File: src/rtl/modulo_rr_server.sv
// Round-robin front end sharing one two-stage Barrett reducer (x mod MODULUS)
// between NUM_REQ valid/ready requesters; results come back tagged with the requester id.
module modulo_rr_server #(
    parameter int              NUM_REQ    = 4,
    parameter int              DATA_WIDTH = 8,
    parameter longint unsigned MODULUS    = 7,
    localparam int             ID_W       = (NUM_REQ > 1) ? $clog2(NUM_REQ) : 1,
    localparam int             RES_W      = $clog2(MODULUS)
) (
    input  logic                          clk_i,
    input  logic                          rst_i,
    input  logic [NUM_REQ-1:0]            req_valid_i,
    input  logic [NUM_REQ*DATA_WIDTH-1:0] req_data_i,
    output logic [NUM_REQ-1:0]            req_ready_o,
    output logic                          rsp_valid_o,
    output logic [RES_W-1:0]              rsp_data_o,
    output logic [ID_W-1:0]               rsp_id_o,
    input  logic                          rsp_ready_i
);

    localparam bit IS_POW2 = ((MODULUS & (MODULUS - 1)) == 0);

    logic [DATA_WIDTH-1:0] req_x [NUM_REQ];
    logic [NUM_REQ-1:0]    upper_mask;
    logic [NUM_REQ-1:0]    req_upper;
    logic [NUM_REQ-1:0]    pick_src;
    logic [NUM_REQ-1:0]    grant;
    logic [ID_W-1:0]       grant_idx;
    logic [DATA_WIDTH-1:0] acc_x;
    logic [ID_W-1:0]       ptr_q;
    logic [ID_W-1:0]       ptr_d;
    logic                  s1_ready;
    logic                  s2_ready;
    logic                  accept;

    logic                  s1_valid_q;
    logic [DATA_WIDTH-1:0] s1_x_q;
    logic [ID_W-1:0]       s1_id_q;
    logic                  s2_valid_q;
    logic [RES_W-1:0]      s2_res_q;
    logic [ID_W-1:0]       s2_id_q;
    logic [RES_W-1:0]      red_res;

    genvar gi;
    generate
        for (gi = 0; gi < NUM_REQ; gi++) begin : g_req
            assign req_x[gi]      = req_data_i[gi*DATA_WIDTH +: DATA_WIDTH];
            assign upper_mask[gi] = (ID_W'(gi) >= ptr_q);
        end
    endgenerate

    // Prefer requesters at or above the pointer; otherwise wrap to the lowest valid one.
    assign req_upper = req_valid_i & upper_mask;
    assign pick_src  = (|req_upper) ? req_upper : req_valid_i;
    assign grant     = pick_src & (~pick_src + NUM_REQ'(1));

    always_comb begin
        grant_idx = '0;
        acc_x     = '0;
        for (int j = 0; j < NUM_REQ; j++) begin
            if (grant[j]) begin
                grant_idx = grant_idx | ID_W'(j);
                acc_x     = acc_x | req_x[j];
            end
        end
    end

    assign s2_ready    = !s2_valid_q || rsp_ready_i;
    assign s1_ready    = !s1_valid_q || s2_ready;
    assign accept      = s1_ready && (|req_valid_i);
    assign req_ready_o = s1_ready ? grant : '0;
    assign ptr_d       = (grant_idx == ID_W'(NUM_REQ - 1)) ? '0 : grant_idx + ID_W'(1);

    generate
        if (IS_POW2) begin : g_pow2
            logic pow2_unused;
            assign red_res     = s1_x_q[RES_W-1:0];
            assign pow2_unused = ^s1_x_q;
        end else begin : g_barrett
            localparam logic [DATA_WIDTH-1:0] MOD_W = DATA_WIDTH'(MODULUS);
            localparam logic [DATA_WIDTH-1:0] MAGIC = DATA_WIDTH'((64'd1 << DATA_WIDTH) / MODULUS);

            logic [DATA_WIDTH-1:0] q_d;
            logic [DATA_WIDTH-1:0] prod_lo_unused;
            logic [DATA_WIDTH-1:0] s1_q_q;
            logic [DATA_WIDTH-1:0] qm;
            logic [DATA_WIDTH-1:0] r_raw;
            logic [DATA_WIDTH-1:0] r_fix;
            logic                  fix_unused;

            assign {q_d, prod_lo_unused} = {{DATA_WIDTH{1'b0}}, acc_x} * {{DATA_WIDTH{1'b0}}, MAGIC};

            always_ff @(posedge clk_i or posedge rst_i) begin
                if (rst_i) begin
                    s1_q_q <= '0;
                end else if (accept) begin
                    s1_q_q <= q_d;
                end
            end

            // The quotient estimate is exact or one low, so r < 2*MODULUS and never exceeds x.
            assign qm         = s1_q_q * MOD_W;
            assign r_raw      = s1_x_q - qm;
            assign r_fix      = (r_raw >= MOD_W) ? r_raw - MOD_W : r_raw;
            assign red_res    = r_fix[RES_W-1:0];
            assign fix_unused = ^r_fix;
        end
    endgenerate

    always_ff @(posedge clk_i or posedge rst_i) begin
        if (rst_i) begin
            ptr_q      <= '0;
            s1_valid_q <= 1'b0;
            s1_x_q     <= '0;
            s1_id_q    <= '0;
            s2_valid_q <= 1'b0;
            s2_res_q   <= '0;
            s2_id_q    <= '0;
        end else begin
            if (accept) begin
                ptr_q <= ptr_d;
            end
            if (s1_ready) begin
                s1_valid_q <= accept;
                if (accept) begin
                    s1_x_q  <= acc_x;
                    s1_id_q <= grant_idx;
                end
            end
            // Result fields only change when a real entry moves in, so idle outputs hold.
            if (s2_ready) begin
                s2_valid_q <= s1_valid_q;
                if (s1_valid_q) begin
                    s2_res_q <= red_res;
                    s2_id_q  <= s1_id_q;
                end
            end
        end
    end

    assign rsp_valid_o = s2_valid_q;
    assign rsp_data_o  = s2_res_q;
    assign rsp_id_o    = s2_id_q;

endmodule

File: config.mk
export PLATFORM = asap7
export DESIGN_NAME = modulo_rr_server
export DESIGN_NICKNAME = d
export VERILOG_FILES = /design/src/rtl/modulo_rr_server.sv
export SDC_FILE = /design/constraint.sdc
export NUM_CORES = 1
export LEC_CHECK = 0
export BUFFER_PORTS_ARGS = -buffer_cell BUFx2_ASAP7_75t_R
export CAP_MARGIN = 20
export CORE_MARGIN = 2.5
export CORE_UTILIZATION = 50
export CORNER = TC
export DETAILED_ROUTE_END_ITERATION = 8
export PLACE_DENSITY = 0.89
export SLEW_MARGIN = 30
export SYNTH_ARGS = -nofsm -noshare
export SYNTH_HDL_FRONTEND = slang
export SYNTH_SLANG_ARGS = --single-unit
export TNS_END_PERCENT = 100
File: constraint.sdc
# times in ps, capacitances in fF
create_clock -name clk_i -period 570 [get_ports clk_i]
set_input_delay 57 -clock clk_i [delete_from_list [all_inputs] [get_ports clk_i]]
set_output_delay 57 -clock clk_i [all_outputs]
set_load 3 [all_outputs]
==> results of run 1 <==
-- worst max-delay path, cell delays in order (launching register included) --
cell         delay (ps)
DFFASRHQNx1          73
INVx2                22
FAx1                 58
XNOR2x2              47
FAx1                 23
INVx1                20
FAx1                 26
INVx1                23
FAx1                 33
INVx1                18
MAJx2                31
MAJx2                28
XNOR2x2              26
AND4x1               20
OR4x1                38
OA211x2              38
AOI21x1              13
-- Yosys cell counts (3+ instances only) --
cell type    instances
FAx1                12
OR3x1                7
BUFx2               10
NOR2x1               7
INVx1               36
OA31x2               3
OR4x1                8
AOI21x1              9
AND4x1               4
XOR2x2               5
BUFx6f               3
AO21x1              12
AND3x1               4
AND2x2              26
XNOR2x2             12
NAND2x1             23
DFFASRHQNx1         25
OA211x2             13
NOR3x1               3
MAJx2                4
AO221x1              3
OA21x2              19
OAI21x1              6
OR2x2                4
-- registers in the layout, summed over array words and instances, names as in the netlist --
signal and cells:
ptr_q 2, rsp_valid_o 1, rsp_data_o 3, s1_valid_q 1
rsp_id_o 2, s1_id_q 2, g_barrett.s1_q_q 6, s1_x_q 8
-- worst max-delay path by stage --
stage	slack, ps	startpoint	cells past startpoint	endpoint
after floorplan	2	g_barrett.s1_q_q[1]	14	rsp_data_o[2]
after global placement	4	g_barrett.s1_q_q[1]	14	rsp_data_o[2]
after detailed placement	-13	g_barrett.s1_q_q[1]	14	rsp_data_o[2]
after CTS	2	g_barrett.s1_q_q[1]	14	rsp_data_o[2]
after global routing	-9	g_barrett.s1_q_q[0]	16	rsp_data_o[2]
final	14	g_barrett.s1_q_q[0]	16	rsp_data_o[2]
-- placed cells by master, fill, tap and decap left out, drive strengths merged, types with 4 or more instances in the layout --
cell type,Yosys,routed
OR4,8,8
OAI21,6,6
XOR2,5,5
AO21,12,12
XNOR2,14,14
BUF,16,63
FA,12,12
TIEHI,1,25
AND4,4,4
MAJ,4,4
AOI21,9,9
INV,36,36
AND3,4,4
AND2,26,26
OR3,7,7
OR2,5,5
OA211,13,13
NOR2,7,7
OA21,19,19
DFFASRHQN,25,25
NAND2,23,23
-- report_power, final --
part | internal [mW] | switching (mW) | total, mW
combinational | 0.229 | 0.206 | 0.434
sequential | 0.0704 | 0.0137 | 0.0841
clock | 0.00719 | 0.0151 | 0.0223
total | 0.306 | 0.235 | 0.541
-- metal layers --
| metal | vias up | global-route usage [%] |
|---|---|---|
| M7 | - | 0 |
| M6 | 0 | 0 |
| M5 | 2 | 1.61 |
| M4 | 21 | 3.14 |
| M3 | 135 | 9.09 |
| M2 | 1362 | 8.73 |
| M1 | 1006 | - |
-- through the flow --
| step | utilization, % | cells | setup slack [ps] |
|---|---|---|---|
| 2_1_floorplan | - | 297 | 2.19 |
| 3_3_place_gp | 60.4 | 397 | 3.79 |
| 3_5_place_dp | 60.4 | 397 | -13.0 |
| 4_1_cts | 61.0 | 402 | 1.77 |
| 5_1_grt | 61.5 | 404 | -8.56 |
| 6_report | 61.5 | 404 | 14.3 |
-- what timing repair did --
item                                    in CTS  in global routing
gates resized for setup                      0                  3
endpoints found under the setup margin       3                  3
hold buffers                                 0                  0
pin swaps                                    2                  1
setup buffers                                1                  0
gates cloned                                 0                  0
-- layout make-up --
type                            count  area share [%]
Inverter                           36            3.88
Tap cell                           60            4.20
Multi-Input combinational cell    195            54.9
Clock buffer                        4           0.700
Timing Repair Buffer               59            11.0
Tie cell                           25            2.62
Sequential cell                    25            22.7
-- cells by family (layout without fill, tap and decap cells) --
logic type                 after synthesis  in the layout  synth area share, %
xor gates and xnor gates                19             19                 8.68
adders and majority gates               16             16                 8.40
and+or+nand+nor                         87             87                 22.8
other                                    1             25                0.123
AOI/OAI and AO/OA                       73             73                 24.7
buffers and inverters                   52             99                 8.56
DFF                                     25             25                 26.7
==> metrics, run 1 <==
status complete, no violations; M4 Wirelength 108 microns; Primary FF master, synth DFFASRHQNx1; Synth area leaders DFFASRHQNx1 (27%), FAx1 (6.9%), AND2x2 (6.4%), NAND2x1 (5.7%), OA21x2 (5.5%); Std-Cell Rows 30; layout cell share with drive strength beyond 1 45.1%; vias in the first global route 2430; area delta synth->final 17.7%; Critical Path End Type flip-flop; crit share post-route 97.5%; DP HPWL 597 microns; asr flop ratio synth 100%; antenna cells 0; Worst Skew 4.37 ps; Mapped Avg Cell Area 0.130 sq um; Max Fclk 1.80 GHz; FF+latch count, synth 25; Tightest Pin Transition 185 ps; Skew-Pair Late Insertion Delay 50 ps; GPL Wtd Cong 0.525; TritonCTS Buffers 3; Via Count 2526; Layout Nets 396; H-tree levels 1; Post-Route WL 697 microns; M3 wire length 326 microns; TritonCTS clock tree built; vias per cell 6.25; Setup TNS 0 ps; drt drc 0; chip width 13.4 microns; footprint of the multi-input gates 22.9 sq um; Pleak 28.2 nW; die area 180 sq um; first-pass GRT wire length 1110 microns; final hold violation count 0; Final min period 556 ps; endpoints failing setup 0; Fin Hold WS 5.63 ps; Slew HR 42.1%; Clock Sinks 25; final antenna-violating net count 0; power consumption 541 uW; CP Class reg -> reg; worst vdd ir 4.10 mV; GR Util All Layers 4.61%; sequential share of the synthesized area 26.7%; total power per unit cell area 13000 nW/um^2; Die H 13.4 microns; RSZ-0062 raised after global routing true; Synth top area share 26.7%; max cap viols 0; Seq. cell area 9.48 sq um; Detailed Route Iter0 Violations 44; Yosys warning count 1; CTS max path bufs 2; reg2reg start g_barrett.s1_q_q[0]; Cells after Synth 273; worst reg2reg endpoint rsp_data_o[2]; Root Buffer BUFx2; Setup crit start kind flip-flop; CP max FO 3; Finished Cell Area 41.7 sq um; r2r worst-path depth 16; GRT overflow 0; largest net degree at the start of global routing 26; clock slew at reported path FFs 41 ps; core box area 67.8 sq um; placed cell areas 41.0 sq um; number of I/O port buffers 48; final slew viol count 0; WL/cell 1.73 microns; wl on M2 235 microns; HP Class in -> async; Fillers 356; # IOs 49; worst path required time 603 ps; Yosys top cell by area DFFASRHQNx1; Initial Util 52.3%; Yosys cell types 34; worst reg-to-reg setup slack 14 ps; cell area after synthesis 35.4 sq um; crit path DAT 588 ps; drt pass-1 iters 3
No activity file was read; power rests on OpenSTA's default activity.
==> inputs of run 2 (changes only) <==
- clock period: 570 -> 459 ps (I/O delays scaled with it)
==> run 2 against run 1 <==
  * The flow now finishes with violations (negative setup slack)
  * Maximum frequency decreased by 0.39%
  * Wire length up 5.2%
  * Combinational power rose by 44%
  * Clock skew up 0.14 ps
  * Cell area is 7.8% higher
  * Sequential power is 19% higher
  * Die area stayed put
  * Largest cell class unchanged
  * Critical path depth up 1
  * Clock power is 22% higher
  * Setup slack got worse by 110 ps
==> metrics, run 2 (synthesis gave the netlist of run 1 again) <==
Detailed Route Iter0 Violations 92 (+110%); drt drc 0 (unchanged); Crit path depth 17 (+1); DP HPWL 627 microns (+5.1%); Post-Route WL 733 microns (+5.2%); GPL Wtd Cong 0.533 (+1.6%); layout cell share with drive strength beyond 1 50.8% (+5.7 points); final antenna-violating net count 0 (unchanged); M3 wire length 352 microns (+8.0%); clock slew at reported path FFs 40 ps (about the same); r2r worst-path depth 17 (+1); Critical Path End Type flip-flop; worst vdd ir 5.96 mV (+45%); crit path cell chain INVx2 -> BUFx6f -> FAx1 -> XNOR2x2 -> FAx1 -> INVx1 -> FAx1 -> INVx1 -> FAx1 -> INVx1 -> MAJx2 -> MAJx2 -> XNOR2x2 -> AND4x2 -> BUFx3 -> XOR2x2 -> OA21x2; pre-CTS WS -106 ps (-93.4 ps); vias per cell 6.16 (-1.6%); TritonCTS clock tree built; drt pass-1 iters 4 (+1); CP Class reg -> reg; core box area 67.8 sq um (unchanged); # IOs 49 (unchanged); Finished Cell Area 44.9 sq um (+7.8%); Skew-Pair Late Insertion Delay 49 ps (about the same); Setup crit start kind flip-flop; final hold violation count 0 (unchanged); final slew viol count 0 (unchanged); number of I/O port buffers 48 (unchanged); placed cell areas 42.8 sq um (+4.5%); H-tree levels 1 (unchanged); Clock Sinks 25 (unchanged); die area 180 sq um (unchanged); first-pass GRT wire length 1190 microns (+7.4%); WL/cell 1.67 microns (-3.0%); CP max-delay cell DFFASRHQNx1; failing checks negative setup slack; worst reg-to-reg setup slack -99 ps (-113 ps); worst reg2reg endpoint rsp_data_o[0]; Std-Cell Rows 30 (unchanged); worst path required time 494 ps (-109 ps); Pleak 32.4 nW (+15%); GR Util All Layers 4.95% (+0.34 points); antenna cells 0 (unchanged); Largest register FFs 8 (unchanged); cell mode on critical path FAx1; TritonCTS Buffers 3 (unchanged); GRT overflow 0 (unchanged); worst setup path startpoint g_barrett.s1_q_q[1]; total power per unit cell area 16700 nW/um^2 (+29%); Setup crit end rsp_data_o[0]; crit path DAT 592 ps (+4 ps); Tightest Pin Transition 187 ps (+1.51 ps); reg2reg start g_barrett.s1_q_q[1]; area delta synth->final 26.8%; CP top delay family adder cells; HP Class in -> reg; Final WS setup -98.9 ps (-113 ps); M4 Wirelength 119 microns (+10%); most frequent cells in the layout BUFx2 (53), BUFx3 (39), INVx1 (32); Initial Util 52.3% (unchanged); Die H 13.4 microns (unchanged); endpoints failing setup 3 (+3); RSZ-0062 raised after global routing true; crit share post-route 122% (+24 points); max incr delay on CP 72 ps (about the same); CTS max path bufs 2 (unchanged); Setup TNS -289 ps (-289 ps); largest reg by FF count s1_x_q; Final min period 558 ps (+2.19 ps); Worst Skew 4.51 ps (+0.136 ps); vias in the first global route 2601 (+7.0%); max cap viols 0 (unchanged); wl on M2 238 microns (+1.3%); CP bufs+invs 6 (+2); status finished, violations left; Root Buffer BUFx2; Max Fclk 1.79 GHz (-0.39%); Slew HR 41.7% (-0.47 points); largest net degree at the start of global routing 26 (unchanged); most common cell after layout, fill and taps aside BUFx2; final core occ 66.3% (+4.8 points); chip width 13.4 microns (unchanged); Via Count 2696 (+6.7%); Layout Nets 430 (+8.6%); CP max FO 3 (unchanged); DR top layer M5
[run 2: changes by cell type in the layout (fill, tap and decap cells not counted), sizes merged]
cell  previous run  this run
BUF             63        97
[run 2: per-layer routing]
metal	track usage [%]	vias up
M1	-	1074
M2	9.66	1437
M3	9.71	170
M4	3.34	15
M5	1.48	0
M6	0	0
M7	0	-
[run 2: timing repair]
action                                 in CTS  in global routing
setup buffers                               6                  8
gates resized for setup                     2                  2
hold buffers                                0                  1
setup endpoints to repair                   7                  7
endpoints found under the hold margin       0                  4
pin swaps                                   8                 18
[run 2: per-stage QoR]
step	power, mW	hold slack (ps)	cells
floorplan	0.593	42.7	297
global placement	0.679	58.1	417
detailed placement	0.693	59.1	417
CTS	0.738	1.10	427
global route	0.783	0.934	438
finish	0.751	2.48	438
[run 2: layout make-up]
cell class | count | area [sq um]
repair buffers | 93 | 7.71
well taps | 60 | 1.75
tie cells | 25 | 1.09
inverters | 36 | 1.65
fillers | 320 | 22.9
multi-input cells | 195 | 22.9
clock buffers | 4 | 0.292
flip-flops and latches | 25 | 9.48
[run 2: where the power goes]
group	internal [mW]	switching (mW)	total, mW
Combinational	0.345	0.279	0.623
Clock	0.00893	0.0184	0.0273
Sequential	0.0874	0.0128	0.100
[run 2: worst min path at each step]
stage | startpoint | to | depth (start not counted)
6_report | rsp_ready_i | rsp_valid_o | 2
5_1_grt | rsp_ready_i | rsp_valid_o | 2
4_1_cts | rsp_ready_i | rsp_valid_o | 2
3_5_place_dp | rsp_data_o[2] | rsp_data_o[2] | 1
3_3_place_gp | rsp_data_o[2] | rsp_data_o[2] | 1
2_1_floorplan | rsp_ready_i | rsp_valid_o | 1
==> inputs of run 3 (changes only) <==
- CORE_UTILIZATION: 50 -> 52
- PLACE_DENSITY: 0.89 -> 0.91
- SLEW_MARGIN: 30 -> 20
==> run 3 against run 2 <==
  * The flow still finishes with violations (negative setup slack)
  * Worst hold slack improved by 14 ps
  * Sequential cell count stayed put
  * Setup slack got worse by 2.2 ps
  * Sequential power barely moved
  * Final cell count is 1.1% lower
  * First-iteration DRC count down 30%
  * Maximum frequency fell by 0.40%
  * Register-to-register slack lost 2 ps
==> metrics, run 3 (synthesis gave the netlist of run 1 again) <==
reg2reg start g_barrett.s1_q_q[1]; Final min period 560 ps (+2.22 ps); crit share post-route 122% (+0.48 points); endpoints failing setup 3 (unchanged); M3 wire length 381 microns (+8.2%); Switching Fraction 41.3% (+0.085 points); TritonCTS Buffers 3 (unchanged); placed insts 416 (-0.24%); internal cell power 446 uW (+1.1%); clock slew at reported path FFs 42 ps (+2 ps); M4 Wirelength 122 microns (+2.5%); failing checks negative setup slack; Slew HR 35.9% (-5.8 points); final antenna-violating net count 0 (unchanged); GRT overflow 0 (unchanged); HP Class in -> reg; die area 176 sq um (-2.4%); register share of total power 13.2% (about the same); worst reg-to-reg setup slack -101 ps (-2 ps); Hold Crit Start rsp_ready_i; number of I/O port buffers 48 (unchanged); final core occ 69.4% (+3.1 points); most frequent cells in the layout BUFx2 (52), BUFx3 (38), INVx1 (32); CTS max path bufs 2 (unchanged); Std-Cell Rows 29 (-3.3%); Critical Path End Type flip-flop; Setup TNS -291 ps (-2.40 ps); crit path DAT 593 ps (about the same); Pleak 32.1 nW (-0.98%); max incr delay on CP 86 ps (+15 ps); Clock Sinks 25 (unchanged); RSZ-0062 raised after global routing true; worst vdd ir 6.00 mV (+0.70%); vias in the first global route 2570 (-1.2%); max cap viols 0 (unchanged); GPL Wtd Cong 0.532 (-0.21%); Via Count 2755 (+2.2%); first-pass GRT wire length 1220 microns (+2.0%); Cell Count, Final, Fillers Out 433 (-1.1%); final slew viol count 0 (unchanged); area delta synth->final 25.9%; largest reg by FF count s1_x_q; final hold violation count 0 (unchanged); Detailed Route Iter0 Violations 64 (-30%); most common cell after layout, fill and taps aside BUFx2; total power per unit cell area 17000 nW/um^2 (+2.0%); worst path required time 492 ps (-2 ps); TritonCTS clock tree built; Post-Route WL 770 microns (+5.0%); Max Fclk 1.79 GHz (-0.40%); antenna cells 0 (unchanged); Skew-Pair Late Insertion Delay 50 ps (about the same); core box area 64.3 sq um (-5.2%); crit path cell chain INVx2 -> FAx1 -> FAx1 -> FAx1 -> INVx1 -> FAx1 -> INVx1 -> MAJx2 -> MAJx2 -> XNOR2x2 -> AND4x2 -> OR4x1 -> OA211x2 -> AOI21x1; Sw Pwr 314 uW (+1.5%); Largest register FFs 8 (unchanged); cell mode on critical path FAx1; CP Class reg -> reg; clock group share of total power 4.6% (+1.0 points); worst reg2reg endpoint rsp_data_o[2]; CP max-delay cell FAx1; drt pass-1 iters 4 (unchanged); worst setup path startpoint g_barrett.s1_q_q[1]; pre-CTS WS -107 ps (-0.715 ps); chip width 13.3 microns (-1.2%); CP bufs+invs 3 (-3); Die H 13.3 microns (-1.2%); r2r worst-path depth 14 (-3); Worst Skew 4.60 ps (+0.0929 ps); drt drc 0 (unchanged); Root Buffer BUFx2; layout cell share with drive strength beyond 1 50.4% (-0.39 points); hold endpoint rsp_valid_o; status finished, violations left; Fillers 301 (-5.9%); wl on M2 250 microns (+5.0%); GR Util All Layers 5.14% (+0.19 points); Comb power frac 82.2% (-0.8 points); hold path cells 3 (+1); CP max FO 3 (unchanged); WL/cell 1.78 microns (+6.3%); H-tree levels 1 (unchanged); # IOs 49 (unchanged); Layout Nets 427 (-0.70%); DP HPWL 644 microns (+2.6%); largest net degree at the start of global routing 26 (unchanged); Tightest Pin Transition 205 ps (+18.6 ps); vias per cell 6.36 (+3.4%); Initial Util 55.1% (+2.9 points); Final WS setup -101 ps (-2.22 ps); Setup crit start kind flip-flop; CP top delay family adder cells; DR top layer M5
-- run 3: cell count changes in the layout (fill, tap and decap cells not counted) --
cell,previous run,this run
BUFx6f,5,3
INVx3,1,0
BUFx2,53,52
BUFx3,39,38
BUFx10,0,1
INVx2,3,4
-- run 3: metrics by stage --
step / hold slack, ps / total power, mW / instance area, sq um
floorplan: 42.7 / 0.593 / 36.6
global placement: 58.1 / 0.680 / 42.9
detailed placement: 60.1 / 0.694 / 42.9
CTS: 14.4 / 0.742 / 43.7
global route: 13.7 / 0.790 / 44.6
finish: 16.0 / 0.760 / 44.6
-- run 3: repair_timing --
action | CTS | global route
hold buffers | 1 | 0
hold endpoints to repair | 1 | 0
pin swaps | 9 | 18
setup endpoints to repair | 6 | 7
gates resized for setup | 2 | 1
setup buffers | 4 | 8
-- run 3: metal layers --
layer / vias to the layer above / track usage [%]
M7: - / 0
M6: 0 / 0
M5: 0 / 1.41
M4: 21 / 3.61
M3: 181 / 10.6
M2: 1486 / 9.44
M1: 1067 / -
-- run 3: worst reg2reg max path, delay by kind of cell, from the launching register on --
kind / cells / stage delay, ps
compound gates: 2 / 51
fa+ha+maj: 6 / 281
flops: 1 / 72
xor+xnor: 1 / 26
buf+inv: 3 / 62
simple gates: 2 / 52
-- run 3: cell type report --
type | instances | area [sq um] | area share, %
clock buffers | 4 | 0.423 | 0.948
inverters | 36 | 1.63 | 3.66
flip-flops and latches | 25 | 9.48 | 21.2
well taps | 58 | 1.69 | 3.79
repair buffers | 90 | 7.33 | 16.4
multi-input cells | 195 | 22.9 | 51.5
tie cells | 25 | 1.09 | 2.45
-- run 3: how the worst max path moves through the flow --
stage / endpoint / slack (ps) / depth (start not counted)
floorplan: rsp_data_o[2] / -100 / 14
global placement: rsp_data_o[2] / -88 / 14
detailed placement: rsp_data_o[2] / -107 / 16
CTS: rsp_data_o[2] / -104 / 14
global route: rsp_data_o[2] / -124 / 14
finish: rsp_data_o[2] / -101 / 14
-- run 3: power by group through the flow --
| stage | registers [mW] | clock network, mW | logic [mW] |
|---|---|---|---|
| finish | 0.100 | 0.0351 | 0.625 |
| detailed placement | 0.103 | 0 | 0.591 |
| global route | 0.101 | 0.0376 | 0.651 |
| CTS | 0.101 | 0.0356 | 0.605 |
| floorplan | 0.105 | 0 | 0.489 |
| global placement | 0.103 | 0 | 0.577 |
